`src/rtl/rr_reg_arbiter.sv`:
```
// Round-robin arbiter that shares one WIDTH-bit capture register between NREQ requesters.
// A winner owns the register until it drops its request or its HOLD-cycle budget runs out.
module rr_reg_arbiter #(
  parameter int NREQ  = 4,
  parameter int WIDTH = 8,
  parameter int HOLD  = 4,
  parameter int IDW   = 2
) (
  input  logic                  clk,
  input  logic                  rst,
  input  logic [NREQ-1:0]       req,
  input  logic [NREQ*WIDTH-1:0] d_bus,
  output logic [NREQ-1:0]       gnt,
  output logic [WIDTH-1:0]      q,
  output logic [IDW-1:0]        owner,
  output logic                  busy,
  output logic                  q_valid
);

  localparam int CNTW = (HOLD > 1) ? $clog2(HOLD) : 1;

  typedef enum logic {IDLE, BUSY} state_e;

  state_e            state_q;
  logic [NREQ-1:0]   gnt_q;
  logic [WIDTH-1:0]  q_q;
  logic [IDW-1:0]    owner_q;
  logic [IDW-1:0]    ptr_q;
  logic [CNTW-1:0]   cnt_q;
  logic              busy_q;
  logic              q_valid_q;

  logic              win_found;
  logic [IDW-1:0]    win_idx;
  logic [IDW-1:0]    cand;
  logic [WIDTH-1:0]  win_data;
  logic [WIDTH-1:0]  owner_data;
  logic              release_d;
  logic [IDW-1:0]    ptr_d;

  // Rotating search: the first set request at or after ptr wins.
  always_comb begin
    // NOTE: every combinational output gets a default before any branch, so no latch is inferred.
    win_found = 1'b0;
    win_idx   = '0;
    cand      = '0;
    for (int i = 0; i < NREQ; i++) begin
      cand = IDW'((int'(ptr_q) + i) % NREQ);
      if (!win_found && req[cand]) begin
        win_found = 1'b1;
        win_idx   = cand;
      end
    end
  end

  assign win_data   = d_bus[win_idx*WIDTH +: WIDTH];
  assign owner_data = d_bus[owner_q*WIDTH +: WIDTH];
  assign release_d  = !req[owner_q] || (cnt_q == CNTW'(HOLD - 1));
  assign ptr_d      = (owner_q == IDW'(NREQ - 1)) ? '0 : owner_q + IDW'(1);

  // NOTE: all state updates use non-blocking assignments so every register samples pre-edge values.
  always_ff @(posedge clk) begin
    if (rst) begin
      state_q   <= IDLE;
      gnt_q     <= '0;
      q_q       <= '0;
      owner_q   <= '0;
      ptr_q     <= '0;
      cnt_q     <= '0;
      busy_q    <= 1'b0;
      q_valid_q <= 1'b0;
    end else begin
      case (state_q)
        IDLE: begin
          if (win_found) begin
            gnt_q     <= NREQ'(1) << win_idx;
            owner_q   <= win_idx;
            q_q       <= win_data;
            q_valid_q <= 1'b1;
            cnt_q     <= '0;
            busy_q    <= 1'b1;
            state_q   <= BUSY;
          end
        end
        BUSY: begin
          // Releasing always passes through IDLE, so grants are never back-to-back.
          if (release_d) begin
            gnt_q   <= '0;
            busy_q  <= 1'b0;
            ptr_q   <= ptr_d;
            state_q <= IDLE;
          end else begin
            q_q   <= owner_data;
            cnt_q <= cnt_q + 1'b1;
          end
        end
        default: state_q <= IDLE;
      endcase
    end
  end

  assign gnt     = gnt_q;
  assign q       = q_q;
  assign owner   = owner_q;
  assign busy    = busy_q;
  assign q_valid = q_valid_q;

endmodule
```
`config.mk`:
```
export PLATFORM = asap7
export DESIGN_NAME = rr_reg_arbiter
export DESIGN_NICKNAME = d
export VERILOG_FILES = /design/src/rtl/rr_reg_arbiter.sv
export SDC_FILE = /design/constraint.sdc
export NUM_CORES = 1
export LEC_CHECK = 0
export BUFFER_PORTS_ARGS = -buffer_cell BUFx2_ASAP7_75t_R
export CORE_ASPECT_RATIO = 0.5
export CORE_UTILIZATION = 45
export CORNER = TC
export CTS_BUF_LIST = BUFx4_ASAP7_75t_R
export CTS_CLUSTER_SIZE = 12
export DETAILED_ROUTE_END_ITERATION = 6
export GPL_TIMING_DRIVEN = 1
export PLACE_DENSITY = 0.76
export SLEW_MARGIN = 30
export SYNTH_ARGS = -nofsm -noshare
export SYNTH_HDL_FRONTEND = slang
export SYNTH_SLANG_ARGS = --single-unit
```
`constraint.sdc`:
```
# times in ps, capacitances in fF
create_clock -name clk -period 873 [get_ports clk]
set_input_delay 43.65 -clock clk [delete_from_list [all_inputs] [get_ports clk]]
set_output_delay 43.65 -clock clk [all_outputs]
set_load 1 [all_outputs]
```
# [Word-level counts from Yosys, hierarchy flattened]
# Index checks and enable logic that the tools add are counted.
[word_totals] ram_bits=0 latch_bits=0 mem_bits_ro=0 register_bits=21 n_memories=0
[op_classes] addsub=5 shift=3 eq_ne=5 multipliers=0 bitwise=1 n_div=0 reduce_logical=12 n_mux=34 magnitude_cmp=5
[ops] operator="32-bit by 6-bit variable part select with 8-bit output" n=2
[ops] operator="8-bit 2-to-1 mux" n=2
[ops] operator="8-bit one-hot mux with 2 select lines" n=1
[ops] operator="2-bit by 3-bit < comparator with 1-bit output, second input constant" n=5
[ops] operator="2-bit 2-to-1 mux" n=7
[ops] operator="1-bit 2-to-1 mux" n=13
[ops] operator="1-bit binary-select mux with 2-bit select" n=5
[ops] operator="4-bit 2-to-1 mux" n=2
[ops] operator="4-bit one-hot mux with 2 select lines" n=1
[ops] operator="2-bit AND reduction" n=4
[ops] operator="2-bit by 1-bit adder with 2-bit output, second input constant" n=3
[ops] operator="2-bit adder, second input constant" n=2
[ops] operator="2-bit equality test, second input constant" n=2
[ops] operator="1-bit zero test" n=4
[ops] operator="2-bit inequality test, second input constant" n=2
[ops] operator="1-bit one-hot mux with 2 select lines" n=2
[ops] operator="2-bit one-hot mux with 2 select lines" n=1
[ops] operator="1-bit by 2-bit left shift with 4-bit output, first input constant" n=1
[ops] operator="1-bit logical AND" n=3
[ops] operator="2-bit by 1-bit inequality test with 1-bit output, second input constant" n=1
[ops] operator="1-bit logical OR" n=1
[ops] operator="1-bit NOT" n=1

# [Depth between registers and ports, before layout]
# Gate-level depths: netlist (run 1).
[depth] depth_word=15 mapped_depth=8

# [Worst setup path before layout (run 1)]
# Ideal clock, no wire load.
[synth_timing] path_type="reg-to-reg" from="reg state_q" to="reg q_q[5], in the netlist q[5]" setup_slack_ps=564.0 path_stages_with_launch=8 n_path_buf=1 required_time_ps=867.9 arrival_time_ps=303.9 period_less_slack_ps=309.0 cell_sequence="DFFHQNx1 -> INVx1 -> BUFx3 -> AND3x1 -> AOI221x1 -> AO32x1 -> OR5x1 -> AND3x2"
[synth_between] elab_chain_cells=3 word_cells_on_any_way=5 cone_classes="eq/ne (2); mux (1); bitwise (1); reduce/logical (1)"
[synth_lines] element="from (decl)" line_no="24" text="state_e state_q;"
[synth_lines] element="from (signal assigned)" line_no="64" text="state_q <= IDLE;"
[synth_lines] element="from (signal assigned)" line_no="82" text="state_q <= BUSY;"
[synth_lines] element="from (signal assigned)" line_no="91" text="state_q <= IDLE;"
[synth_lines] element="1-bit NOT"
[synth_lines] element="2-bit inequality test (no source line)"
[synth_lines] element="2-bit AND reduction (no source line)"
[synth_lines] element="to (signal assigned)" line_no="78" text="q_q <= win_data;"
[synth_lines] element="to (signal assigned)" line_no="93" text="q_q <= owner_data;"
[synth_lines] element="to (decl)" line_no="26" text="logic [WIDTH-1:0] q_q;"
# Several ways; a longest one is shown, not always the timed one.
# A chain may end at the register's enable or synchronous reset.

# [Worst setup path in the final report (run 1)]
[layout_timing] from="reg owner_q[0], in the netlist owner[0]" to="reg q_q[5], in the netlist q[5]"
[layout_between] elab_chain_cells=6 word_cells_on_any_way=9 cone_classes="eq/ne (1); shift (1); mux (4); reduce/logical (3)"
[layout_lines] element="from (decl)" line_no="27" text="logic [IDW-1:0] owner_q;"
[layout_lines] element="from (signal assigned)" line_no="77" text="owner_q <= win_idx;"
[layout_lines] element="parallel branches: the longest is 6 deep, another holds 32-bit by 6-bit variable part select with 8-bit output"
# Parallel ways; which one is timed is not known. The select of a mux whose other input is x is not followed.

==> results of run 1 <==
-- logic make-up after synthesis --
| logic type | synth area share, % |
|---|---|
| simple gates | 29.1 |
| buf+inv | 11.0 |
| flops | 23.0 |
| compound gates | 36.3 |
| xor+xnor | 0.601 |
-- through the flow --
step	instances	utilization, %	hold slack, ps	cell area, µm²	setup WS [ps]
3_3_place_gp	303	53.5	64.8	29.8	389
4_1_cts	307	54.2	18.2	30.2	378
5_1_grt	309	54.6	20.1	30.4	428
2_1_floorplan	233	-	56.3	26.7	564
6_report	309	54.6	16.5	30.4	432
3_5_place_dp	303	53.5	65.1	29.8	379
-- cells in the final DEF (no fill, tap or decap), types with 6 or more instances in the layout --
cell | netlist | layout
AND2x2_ASAP7_75t_R | 12 | 12
AND3x1_ASAP7_75t_R | 23 | 23
AO21x1_ASAP7_75t_R | 16 | 16
AO221x1_ASAP7_75t_R | 6 | 6
AO32x1_ASAP7_75t_R | 6 | 6
AOI211x1_ASAP7_75t_R | 10 | 10
AOI21x1_ASAP7_75t_R | 6 | 6
BUFx2_ASAP7_75t_R | 15 | 53
DFFHQNx1_ASAP7_75t_R | 21 | 21
INVx1_ASAP7_75t_R | 25 | 25
NAND2x1_ASAP7_75t_R | 8 | 8
NOR2x1_ASAP7_75t_R | 14 | 14
OA211x2_ASAP7_75t_R | 18 | 18
OAI21x1_ASAP7_75t_R | 7 | 7
OR2x2_ASAP7_75t_R | 10 | 10
OR3x1_ASAP7_75t_R | 15 | 15
-- sequential cells by signal, indices dropped and copies added (netlist names) --
name	flops
q	8
state_q	1
gnt	4
q_valid	1
busy	1
owner	2
cnt_q	2
ptr_q	2
-- critical path, cell delays in order, from the launching register on --
cell	delay [ps]
DFFHQNx1_ASAP7_75t_R	111
INVx1_ASAP7_75t_R	99
AND3x1_ASAP7_75t_R	46
AOI221x1_ASAP7_75t_R	43
BUFx6f_ASAP7_75t_R	38
AO32x1_ASAP7_75t_R	31
OR5x1_ASAP7_75t_R	48
AND3x2_ASAP7_75t_R	20
-- cell type report --
cell class              instances  area, µm²
inverters                      25       1.09
multi-input cells             166       17.6
fillers                       317       25.3
well taps                      38       1.11
repair buffers                 55       4.13
clock inverters                 1     0.0583
clock buffers                   3      0.306
flip-flops and latches         21       6.12
-- path summary, 6_finish.rpt --
check                           startpoint      to  slack (ps)  cells after the start
worst min register to register      gnt[3]  gnt[3]          65                      2
worst max register to register    owner[0]    q[5]         432                      7
worst max-delay path              owner[0]    q[5]         432                      7
worst min-delay path             d_bus[30]    q[6]          17                      3
-- routing by layer --
metal	share of wire, %	up-vias
M4	11	47
M1	-	911
M5	6.5	0
M2	36	1245
M3	47	181
M6	0	0
M7	0	-
-- power groups by stage --
stage / sequential, mW / combinational, mW / clock [mW]
6_report: 0.0392 / 0.0467 / 0.0160
5_1_grt: 0.0395 / 0.0488 / 0.0169
4_1_cts: 0.0392 / 0.0458 / 0.0160
3_5_place_dp: 0.0404 / 0.0457 / 0
3_3_place_gp: 0.0403 / 0.0451 / 0
2_1_floorplan: 0.0375 / 0.0407 / 0
==> impl_metrics.prom, run 1 <==
# TYPE chip_impl_metric gauge
chip_impl_metric{name="fp.dieH",unit="µm"} 7.44
chip_impl_metric{name="placeableCoreArea",unit="µm²"} 55.7
chip_impl_metric{name="power.clock.fraction",unit="%"} 15.7
chip_impl_info{name="most_numerous_cell_types_in_the_synthesized_netlist",value="INVx1_ASAP7_75t_R (25), AND3x1_ASAP7_75t_R (23), DFFHQNx1_ASAP7_75t_R (21)"} 1
chip_impl_metric{name="cts.repair.resized",unit=""} 0
chip_impl_info{name="synth_most_common_cell",value="INVx1_ASAP7_75t_R"} 1
chip_impl_metric{name="floorplan.initialDensity",unit="%"} 47.9
chip_impl_metric{name="max-vdd-ir-drop",unit="mV"} 1.15
chip_impl_metric{name="num_antenna_cells",unit=""} 0
chip_impl_info{name="cts-root-buf",value="BUFx4_ASAP7_75t_R"} 1
chip_impl_metric{name="maxClockFrequency",unit="GHz"} 2.27
chip_impl_metric{name="grt_pass1_wl",unit="µm"} 1000
chip_impl_metric{name="synthesis.instances",unit=""} 233
chip_impl_metric{name="cp.required",unit="ps"} 927
chip_impl_metric{name="finalSetupViolations",unit=""} 0
chip_impl_info{name="synth-main-ff-cell",value="DFFHQNx1_ASAP7_75t_R"} 1
chip_impl_metric{name="grtUsagem4",unit="%"} 2.66
chip_impl_metric{name="yosys_warnings",unit=""} 1
chip_impl_info{name="tritoncts",value="built"} 1
chip_impl_metric{name="antenna_left",unit=""} 0
chip_impl_info{name="crit_path_end_kind",value="flop"} 1
chip_impl_metric{name="power.density_cell_area",unit="nW/µm²"} 3350
chip_impl_info{name="post_synth_main_area_contributors",value="DFFHQNx1_ASAP7_75t_R (23%), OA211x2_ASAP7_75t_R (7.9%), AND3x1_ASAP7_75t_R (7.5%)"} 1
chip_impl_metric{name="post_synthesis_area_per_instance",unit="µm²"} 0.114
chip_impl_metric{name="async_flop_share",unit="%"} 0
chip_impl_metric{name="detailroute.wirelength.m4",unit="µm"} 67
chip_impl_metric{name="m2_usage",unit="%"} 16.2
chip_impl_metric{name="p_int",unit="µW"} 64.2
chip_impl_metric{name="cap_violations",unit=""} 0
chip_impl_metric{name="m3RoutedLength",unit="µm"} 293
chip_impl_metric{name="hold_viol_final",unit=""} 0
chip_impl_metric{name="tns",unit="ps"} 0
chip_impl_metric{name="route.detailed.drc",unit=""} 0
chip_impl_metric{name="groute.usage.overall",unit="%"} 7.85
chip_impl_metric{name="total_die_area",unit="µm²"} 95.9
chip_impl_metric{name="power_frac_comb",unit="%"} 45.9
chip_impl_metric{name="nets",unit=""} 310
chip_impl_info{name="unrepaired_setup_endpoints_after_global_routing",value="no"} 1
chip_impl_metric{name="mappedNetlistArea",unit="µm²"} 26.7
chip_impl_metric{name="fin_worst_skew",unit="ps"} 2.76
chip_impl_metric{name="crit_fanout",unit=""} 22
chip_impl_metric{name="final_max_slew_viol_count",unit=""} 0
chip_impl_info{name="grt_busiest_layer",value="M2"} 1
chip_impl_metric{name="wl_per_cell",unit="µm"} 2.03
chip_impl_metric{name="worstPathArrival",unit="ps"} 495
chip_impl_metric{name="area_growth_syn_to_layout",unit="%"} 14.1
chip_impl_metric{name="yosysSeqAreaShare",unit="%"} 23.0
chip_impl_metric{name="final_period_minus_worst_setup_slack",unit="ps"} 441
chip_impl_metric{name="cellLeakagePower",unit="nW"} 23.9
chip_impl_metric{name="port_buffers",unit=""} 53
chip_impl_metric{name="fin_total_pwr",unit="µW"} 102
chip_impl_info{name="crit_path_start_kind",value="flop"} 1
chip_impl_metric{name="placementRows",unit=""} 19
chip_impl_metric{name="synth-seq-cells",unit=""} 21
chip_impl_metric{name="setup_repair_bufs_after_cts",unit=""} 0
chip_impl_metric{name="seqPwrFrac",unit="%"} 38.5
chip_impl_metric{name="ioPinCount",unit=""} 54
chip_impl_info{name="path_class",value="reg2reg"} 1
chip_impl_metric{name="grt_overflow_total",unit=""} 0
chip_impl_metric{name="avgViaCountPerCell",unit=""} 7.72
chip_impl_metric{name="wirelength_m2",unit="µm"} 223
chip_impl_metric{name="finalCritPeriodShare",unit="%"} 50.5
chip_impl_metric{name="synth_fp_nets",unit=""} 271
chip_impl_metric{name="netSwitchingPower",unit="µW"} 37.8
chip_impl_metric{name="drt-initial-drc-count",unit=""} 89
chip_impl_metric{name="die_width",unit="µm"} 12.9
chip_impl_metric{name="cts_num_sinks",unit=""} 21
chip_impl_metric{name="worstMarginPinSlew",unit="ps"} 153
chip_impl_metric{name="worst_skew_pair.late_latency",unit="ps"} 53
chip_impl_metric{name="grtUsagem3",unit="%"} 16.1
chip_impl_metric{name="grt_start_max_net_pins",unit=""} 23
chip_impl_metric{name="tritoncts.num_buffers",unit=""} 3
chip_impl_metric{name="dp.final_hpwl",unit="µm"} 477
chip_impl_metric{name="htree_levels",unit=""} 1
chip_impl_metric{name="drt-total-wl",unit="µm"} 626
chip_impl_metric{name="portion_of_synthesized_cell_area_occupied_by_the_leading_cell_type",unit="%"} 23.0
chip_impl_metric{name="cts_max_path_buffers",unit=""} 2
chip_impl_metric{name="library_cells_used_by_synthesis",unit=""} 27
chip_impl_info{name="run_status",value="finished, final reports clean"} 1
chip_impl_metric{name="power.switching_fraction",unit="%"} 37.0
chip_impl_metric{name="slew_headroom",unit="%"} 52.3
chip_impl_metric{name="vias",unit=""} 2384
chip_impl_metric{name="gp_congestion",unit=""} 0.539
chip_impl_metric{name="total_iterations_of_the_first_detailed_routing_run",unit=""} 4
chip_impl_info{name="min-delay-path-class",value="in2reg"} 1
chip_impl_metric{name="hold_buffers",unit=""} 0
chip_impl_metric{name="grt_pass1_vias",unit=""} 2284
chip_impl_metric{name="worst_setup_hold_path_clk_slew",unit="ps"} 25
chip_impl_info{name="synth_area_leader",value="DFFHQNx1_ASAP7_75t_R"} 1
chip_impl_metric{name="share_of_layout_cells_above_drive_strength_1",unit="%"} 40.2
No activity file was read; power rests on OpenSTA's default activity.
==> run 2, diff against run 1 <==
--- a/config.mk
+++ b/config.mk
@@ -5,6 +5,7 @@
 export SDC_FILE = /design/constraint.sdc
 export NUM_CORES = 1
 export LEC_CHECK = 0
+export ABC_AREA = 1
 export BUFFER_PORTS_ARGS = -buffer_cell BUFx2_ASAP7_75t_R
 export CORE_ASPECT_RATIO = 0.5
 export CORE_UTILIZATION = 45
@@ -13,7 +14,7 @@
 export CTS_CLUSTER_SIZE = 12
 export DETAILED_ROUTE_END_ITERATION = 6
 export GPL_TIMING_DRIVEN = 1
-export PLACE_DENSITY = 0.76
+export PLACE_DENSITY = 0.77
 export SLEW_MARGIN = 30
 export SYNTH_ARGS = -nofsm -noshare
 export SYNTH_HDL_FRONTEND = slang
==> constraint.sdc (replaced) <==
# times in ps, capacitances in fF
create_clock -name clk -period 375 [get_ports clk]
set_input_delay 18.75 -clock clk [delete_from_list [all_inputs] [get_ports clk]]
set_output_delay 18.75 -clock clk [all_outputs]
set_load 1 [all_outputs]
==> impl_metrics.prom, run 2 <==
# TYPE chip_impl_metric gauge
chip_impl_metric{name="wl_per_cell",unit="µm"} 1.62
chip_impl_info{name="crit_path_end_kind",value="flop"} 1
chip_impl_metric{name="largest_register_ff_count",unit=""} 8
chip_impl_metric{name="worst_skew_pair.late_latency",unit="ps"} 54
chip_impl_info{name="post_synth_main_area_contributors",value="DFFHQNx1_ASAP7_75t_R (19%), OAI21x1_ASAP7_75t_R (12%), AOI21x1_ASAP7_75t_R (12%)"} 1
chip_impl_metric{name="worstMarginPinSlew",unit="ps"} 111
chip_impl_metric{name="port_buffers",unit=""} 53
chip_impl_metric{name="placementRows",unit=""} 22
chip_impl_metric{name="finalSetupViolations",unit=""} 0
chip_impl_metric{name="cts_num_sinks",unit=""} 21
chip_impl_metric{name="postLayoutSetupSlackWorst",unit="ps"} 13.3
chip_impl_metric{name="critical_path.n_buffers_inverters",unit=""} 2
chip_impl_metric{name="synth_fp_nets",unit=""} 350
chip_impl_metric{name="async_flop_share",unit="%"} 0
chip_impl_metric{name="worst_hold_slack",unit="ps"} 6.47
chip_impl_metric{name="critical_path.max_stage_delay",unit="ps"} 56
chip_impl_metric{name="worst_setup_hold_path_clk_slew",unit="ps"} 25
chip_impl_metric{name="tns",unit="ps"} 0
chip_impl_metric{name="total_iterations_of_the_first_detailed_routing_run",unit=""} 3
chip_impl_metric{name="dp.final_hpwl",unit="µm"} 554
chip_impl_metric{name="mappedNetlistArea",unit="µm²"} 32.7
chip_impl_metric{name="synthesis.instances",unit=""} 312
chip_impl_info{name="layout.cells.most_common",value="INVx1_ASAP7_75t_R"} 1
chip_impl_metric{name="grt_pass1_wl",unit="µm"} 1140
chip_impl_metric{name="nets",unit=""} 409
chip_impl_metric{name="area_growth_syn_to_layout",unit="%"} 15.7
chip_impl_metric{name="slew_headroom",unit="%"} 65.3
chip_impl_metric{name="cts.repair.resized",unit=""} 0
chip_impl_metric{name="avgViaCountPerCell",unit=""} 6.50
chip_impl_metric{name="route.detailed.drc",unit=""} 0
chip_impl_metric{name="yosysSeqAreaShare",unit="%"} 18.7
chip_impl_metric{name="yosys_warnings",unit=""} 1
chip_impl_metric{name="placed_area",unit="µm²"} 36.7
chip_impl_info{name="path_class",value="reg2reg"} 1
chip_impl_metric{name="groute.usage.overall",unit="%"} 7.49
chip_impl_metric{name="ioPinCount",unit=""} 54
chip_impl_info{name="path_cells",value="BUFx6f, XOR2x2, OAI21x1, NAND2x2, NOR2x2, NAND2x1, INVx1, NOR2x2, NOR2x1, AO21x1, NOR2x1, OAI21x1"} 1
chip_impl_metric{name="worstPathArrival",unit="ps"} 412
chip_impl_metric{name="drt-total-wl",unit="µm"} 671
chip_impl_metric{name="grt_start_max_net_pins",unit=""} 20
chip_impl_metric{name="total_die_area",unit="µm²"} 113
chip_impl_metric{name="hold_viol_final",unit=""} 0
chip_impl_metric{name="final_period_minus_worst_setup_slack",unit="ps"} 362
chip_impl_info{name="synth_most_common_cell",value="INVx1_ASAP7_75t_R"} 1
chip_impl_metric{name="cp.required",unit="ps"} 425
chip_impl_metric{name="grt_overflow_total",unit=""} 0
chip_impl_metric{name="cts_max_path_buffers",unit=""} 2
chip_impl_metric{name="tritoncts.num_buffers",unit=""} 3
chip_impl_metric{name="grt_pass1_vias",unit=""} 2632
chip_impl_metric{name="power.density_cell_area",unit="nW/µm²"} 14900
chip_impl_metric{name="die_width",unit="µm"} 14.1
chip_impl_metric{name="library_cells_used_by_synthesis",unit=""} 26
chip_impl_metric{name="finalCritPeriodShare",unit="%"} 96.5
chip_impl_metric{name="crit_fanout",unit=""} 17
chip_impl_metric{name="post_synthesis_area_per_instance",unit="µm²"} 0.105
chip_impl_metric{name="cap_violations",unit=""} 0
chip_impl_metric{name="max-vdd-ir-drop",unit="mV"} 4.62
chip_impl_info{name="min-delay-path-class",value="in2reg"} 1
chip_impl_metric{name="fp.dieH",unit="µm"} 8.03
chip_impl_metric{name="synth-seq-cells",unit=""} 21
chip_impl_info{name="synth-main-ff-cell",value="DFFHQNx1_ASAP7_75t_R"} 1
chip_impl_info{name="crit_path_start_kind",value="flop"} 1
chip_impl_metric{name="final_max_slew_viol_count",unit=""} 0
chip_impl_info{name="most_numerous_cell_types_in_the_synthesized_netlist",value="INVx1_ASAP7_75t_R (57), AO21x1_ASAP7_75t_R (35), OAI21x1_ASAP7_75t_R (35)"} 1
chip_impl_info{name="run_status",value="finished, final reports clean"} 1
chip_impl_metric{name="cellLeakagePower",unit="nW"} 30.4
chip_impl_metric{name="fin_total_pwr",unit="µW"} 564
chip_impl_metric{name="maxClockFrequency",unit="GHz"} 2.76
chip_impl_info{name="layout.cells.most_common_list",value="INVx1_ASAP7_75t_R (57), BUFx2_ASAP7_75t_R (54), AO21x1_ASAP7_75t_R (35), OAI21x1_ASAP7_75t_R (35)"} 1
chip_impl_metric{name="floorplan.initialDensity",unit="%"} 46.0
chip_impl_info{name="cts-root-buf",value="BUFx4_ASAP7_75t_R"} 1
chip_impl_metric{name="num_antenna_cells",unit=""} 0
chip_impl_metric{name="share_of_layout_cells_above_drive_strength_1",unit="%"} 28.1
chip_impl_metric{name="placeableCoreArea",unit="µm²"} 71.2
chip_impl_info{name="synth_area_leader",value="DFFHQNx1_ASAP7_75t_R"} 1
chip_impl_metric{name="drt-initial-drc-count",unit=""} 59
chip_impl_info{name="cp_top_family",value="simple AND/OR/NAND/NOR gates"} 1
chip_impl_metric{name="dp_worst_setup_slack",unit="ps"} 8.82
chip_impl_metric{name="antenna_left",unit=""} 0
chip_impl_metric{name="portion_of_synthesized_cell_area_occupied_by_the_leading_cell_type",unit="%"} 18.7
chip_impl_metric{name="fin_area",unit="µm²"} 37.9
chip_impl_metric{name="fin_worst_skew",unit="ps"} 2.91
chip_impl_info{name="tritoncts",value="built"} 1
chip_impl_metric{name="final.fill_count",unit=""} 381
chip_impl_metric{name="htree_levels",unit=""} 1
chip_impl_metric{name="gp_congestion",unit=""} 0.520
chip_impl_metric{name="vias",unit=""} 2690
chip_impl_info{name="worst_path_max_delay_cell",value="DFFHQNx1_ASAP7_75t_R"} 1
[run 2: changes by cell type in the layout (fill, tap and decap cells not counted), moves of 6 or more]
cell / before / now
NOR2x1_ASAP7_75t_R: 14 / 29
OR2x2_ASAP7_75t_R: 10 / 1
AOI21x1_ASAP7_75t_R: 6 / 33
AO21x1_ASAP7_75t_R: 16 / 35
OAI21x1_ASAP7_75t_R: 7 / 35
AND3x1_ASAP7_75t_R: 23 / 8
AOI211x1_ASAP7_75t_R: 10 / 0
AO221x1_ASAP7_75t_R: 6 / 0
OA211x2_ASAP7_75t_R: 18 / 3
OR3x1_ASAP7_75t_R: 15 / 6
INVx1_ASAP7_75t_R: 25 / 57
NAND2x1_ASAP7_75t_R: 8 / 33
BUFx3_ASAP7_75t_R: 0 / 16
[run 2: final timing paths]
| check | from | to | slack, ps | cells past startpoint |
|---|---|---|---|---|
| max | ptr_q[0] | q[6] | 13 | 12 |
| min | d_bus[23] | q[7] | 6 | 5 |
| max reg2reg | ptr_q[0] | q[6] | 13 | 12 |
| min reg2reg | q[6] | q[6] | 64 | 2 |
[run 2: worst reg2reg max path, delay by kind of cell, from the launching register on]
kind	cells	stage delay [ps]
buffers and inverters	2	48
AO/OA/AOI/OAI	3	57
AND/OR/NAND/NOR	6	144
XOR/XNOR	1	52
flip-flops	1	56
[run 2: power by group]
part	internal (mW)	switching, mW
clock	0.0159	0.0222
sequential	0.103	0.0141
combinational	0.171	0.238
total	0.290	0.274
[run 2: timing repair]
| item | in CTS | in global routing |
|---|---|---|
| endpoints found under the setup margin | 0 | 3 |
| hold endpoints to repair | 6 | 0 |
| setup buffers | 0 | 8 |
| hold buffers | 1 | 0 |
[run 2: routing by layer]
metal	track usage (%)	wire length (µm)
M2	16.8	239
M3	14.7	321
M4	1.84	65
M5	3.16	45
M6	0	0
M7	0	0
[run 2: final cells by class]
| class | instances | area [µm²] | area share [%] |
|---|---|---|---|
| multi-input combinational | 214 | 21.9 | 57.8 |
| clock inverter | 1 | 0.0875 | 0.231 |
| timing repair buffer | 71 | 5.48 | 14.5 |
| clock buffer | 3 | 0.306 | 0.808 |
| inverter | 60 | 2.70 | 7.12 |
| tap | 44 | 1.28 | 3.39 |
| sequential | 21 | 6.12 | 16.2 |
[run 2: stage by stage]
step	instances	utilization, %
2_1_floorplan	312	-
3_3_place_gp	401	51.6
3_5_place_dp	401	51.6
4_1_cts	406	52.2
5_1_grt	414	53.2
6_report	414	53.2
[run 2: logic make-up (layout without fill, tap and decap cells)]
| logic type | Yosys count | count (layout) | share of synthesized area, % |
|---|---|---|---|
| simple gates | 97 | 97 | 28.0 |
| buf+inv | 77 | 135 | 14.4 |
| flops | 21 | 21 | 18.7 |
| compound gates | 114 | 114 | 37.4 |
| xor+xnor | 3 | 3 | 1.47 |
==> run 3, diff against run 2 <==
--- a/config.mk
+++ b/config.mk
@@ -5,7 +5,6 @@
 export SDC_FILE = /design/constraint.sdc
 export NUM_CORES = 1
 export LEC_CHECK = 0
-export ABC_AREA = 1
 export BUFFER_PORTS_ARGS = -buffer_cell BUFx2_ASAP7_75t_R
 export CORE_ASPECT_RATIO = 0.5
 export CORE_UTILIZATION = 45
@@ -14,7 +13,7 @@
 export CTS_CLUSTER_SIZE = 12
 export DETAILED_ROUTE_END_ITERATION = 6
 export GPL_TIMING_DRIVEN = 1
-export PLACE_DENSITY = 0.77
+export PLACE_DENSITY = 0.79
 export SLEW_MARGIN = 30
 export SYNTH_ARGS = -nofsm -noshare
 export SYNTH_HDL_FRONTEND = slang
==> impl_metrics.prom, run 3 (same netlist as run 1, synthesis figures left out) <==
# TYPE chip_impl_metric gauge
chip_impl_info{name="run_status",value="finished, final reports clean"} 1
chip_impl_metric{name="grt_pass1_wl",unit="µm"} 1040
chip_impl_metric{name="total_die_area",unit="µm²"} 95.9
chip_impl_metric{name="fin_worst_skew",unit="ps"} 2.58
chip_impl_info{name="crit_path_start_kind",value="flop"} 1
chip_impl_metric{name="drt-total-wl",unit="µm"} 632
chip_impl_metric{name="max-vdd-ir-drop",unit="mV"} 3.27
chip_impl_metric{name="final_max_slew_viol_count",unit=""} 0
chip_impl_metric{name="share_of_layout_cells_above_drive_strength_1",unit="%"} 41.7
chip_impl_metric{name="fp.dieH",unit="µm"} 7.44
chip_impl_metric{name="cellLeakagePower",unit="nW"} 24.6
chip_impl_metric{name="placementRows",unit=""} 19
chip_impl_metric{name="postLayoutSetupSlackWorst",unit="ps"} 42.4
chip_impl_info{name="cts-root-buf",value="BUFx4_ASAP7_75t_R"} 1
chip_impl_metric{name="gp_congestion",unit=""} 0.572
chip_impl_info{name="crit_path_end_kind",value="flop"} 1
chip_impl_info{name="highest_layer",value="M5"} 1
chip_impl_metric{name="nets",unit=""} 317
chip_impl_metric{name="area_growth_syn_to_layout",unit="%"} 15.9
chip_impl_metric{name="grt_start_max_net_pins",unit=""} 20
chip_impl_metric{name="antenna_left",unit=""} 0
chip_impl_metric{name="route.detailed.drc",unit=""} 0
chip_impl_metric{name="worstPathArrival",unit="ps"} 384
chip_impl_metric{name="final_period_minus_worst_setup_slack",unit="ps"} 333
chip_impl_metric{name="tns",unit="ps"} 0
chip_impl_metric{name="worst_hold_slack",unit="ps"} 0.479
chip_impl_metric{name="port_buffers",unit=""} 53
chip_impl_metric{name="detailroute.wirelength.m4",unit="µm"} 77
chip_impl_metric{name="die_width",unit="µm"} 12.9
chip_impl_metric{name="groute.usage.overall",unit="%"} 8.21
chip_impl_metric{name="wirelength_m2",unit="µm"} 231
chip_impl_metric{name="grt_overflow_total",unit=""} 0
chip_impl_metric{name="largest_register_ff_count",unit=""} 8
chip_impl_info{name="unrepaired_setup_endpoints_after_global_routing",value="no"} 1
chip_impl_metric{name="vias",unit=""} 2410
chip_impl_metric{name="cts_num_sinks",unit=""} 21
chip_impl_metric{name="floorplan.initialDensity",unit="%"} 47.9
chip_impl_metric{name="placed_area",unit="µm²"} 30.4
chip_impl_metric{name="slew_headroom",unit="%"} 59.6
chip_impl_metric{name="tritoncts.num_buffers",unit=""} 3
chip_impl_metric{name="worst_setup_hold_path_clk_slew",unit="ps"} 25
chip_impl_metric{name="hold_viol_final",unit=""} 0
chip_impl_metric{name="dp.final_hpwl",unit="µm"} 482
chip_impl_metric{name="num_antenna_cells",unit=""} 0
chip_impl_metric{name="ioPinCount",unit=""} 54
chip_impl_metric{name="placeableCoreArea",unit="µm²"} 55.7
chip_impl_metric{name="post-place-cells",unit=""} 310
chip_impl_metric{name="total_iterations_of_the_first_detailed_routing_run",unit=""} 4
chip_impl_metric{name="worst_skew_pair.late_latency",unit="ps"} 53
chip_impl_metric{name="power.density_cell_area",unit="nW/µm²"} 7740
chip_impl_metric{name="maxClockFrequency",unit="GHz"} 3.01
chip_impl_metric{name="cts_max_path_buffers",unit=""} 2
chip_impl_metric{name="finalSetupViolations",unit=""} 0
chip_impl_metric{name="avgViaCountPerCell",unit=""} 7.63
chip_impl_info{name="tritoncts",value="built"} 1
chip_impl_info{name="min-delay-path-class",value="in2reg"} 1
chip_impl_info{name="layout.cells.most_common_list",value="BUFx2_ASAP7_75t_R (55), INVx1_ASAP7_75t_R (25), AND3x1_ASAP7_75t_R (23)"} 1
chip_impl_metric{name="wl_per_cell",unit="µm"} 2.00
chip_impl_info{name="layout.cells.most_common",value="BUFx2_ASAP7_75t_R"} 1
chip_impl_metric{name="drt-initial-drc-count",unit=""} 58
chip_impl_info{name="path_class",value="reg2reg"} 1
chip_impl_metric{name="htree_levels",unit=""} 1
chip_impl_metric{name="instances_no_fill",unit=""} 316
chip_impl_metric{name="crit_fanout",unit=""} 10
chip_impl_metric{name="fin_area",unit="µm²"} 30.9
chip_impl_metric{name="m3RoutedLength",unit="µm"} 286
chip_impl_metric{name="setup_repair_bufs_after_cts",unit=""} 0
chip_impl_metric{name="finalCritPeriodShare",unit="%"} 88.7
chip_impl_metric{name="grt_pass1_vias",unit=""} 2311
chip_impl_metric{name="worstMarginPinSlew",unit="ps"} 129
chip_impl_metric{name="cap_violations",unit=""} 0
chip_impl_metric{name="cp.required",unit="ps"} 426
chip_impl_metric{name="dp_worst_setup_slack",unit="ps"} 47.7
## run 3: routing by layer
| metal | vias to the layer above | track usage (%) |
|---|---|---|
| M7 | - | 0 |
| M6 | 0 | 0 |
| M5 | 0 | 3.21 |
| M4 | 45 | 2.49 |
| M3 | 213 | 15.9 |
| M2 | 1227 | 18.4 |
| M1 | 925 | - |
## run 3: report_power, final
part           switching [mW]  internal [mW]
clock network          0.0218         0.0153
logic                  0.0582         0.0561
registers             0.00839         0.0794
## run 3: through the flow
| step | power, mW | util [%] |
|---|---|---|
| after floorplan | 0.182 | - |
| after global placement | 0.202 | 54.6 |
| after detailed placement | 0.204 | 54.6 |
| after CTS | 0.239 | 55.5 |
| after global routing | 0.247 | 55.5 |
| final | 0.239 | 55.5 |
## run 3: worst paths after layout
check / startpoint / to / slack, ps / cells after the start
setup / recovery: state_q / q[5] / 42 / 6
hold / removal: d_bus[7] / q[7] / 0.5 / 4
setup reg to reg: state_q / q[5] / 42 / 6
hold reg to reg: gnt[2] / gnt[2] / 66 / 2
## run 3: worst max-delay path, stage by stage, from the launching register on
cell                  delay [ps]
DFFHQNx1_ASAP7_75t_R          80
INVx1_ASAP7_75t_R             30
AND3x1_ASAP7_75t_R            31
AOI221x1_ASAP7_75t_R          65
AO32x1_ASAP7_75t_R            57
OR5x1_ASAP7_75t_R             47
AND3x2_ASAP7_75t_R            19
## run 3: cell type report
class,instances,area (µm²)
fillers,308,24.8
well taps,38,1.11
clock inverters,1,0.0583
clock buffers,3,0.306
flip-flops and latches,21,6.12
multi-input cells,166,17.6
repair buffers,62,4.62
inverters,25,1.09
## run 3: what timing repair did
| action | 4_1_cts | 5_1_grt |
|---|---|---|
| gates resized for setup | 0 | 0 |
| hold endpoints to repair | 5 | 0 |
| setup endpoints to repair | 0 | 0 |
| hold buffers | 2 | 0 |
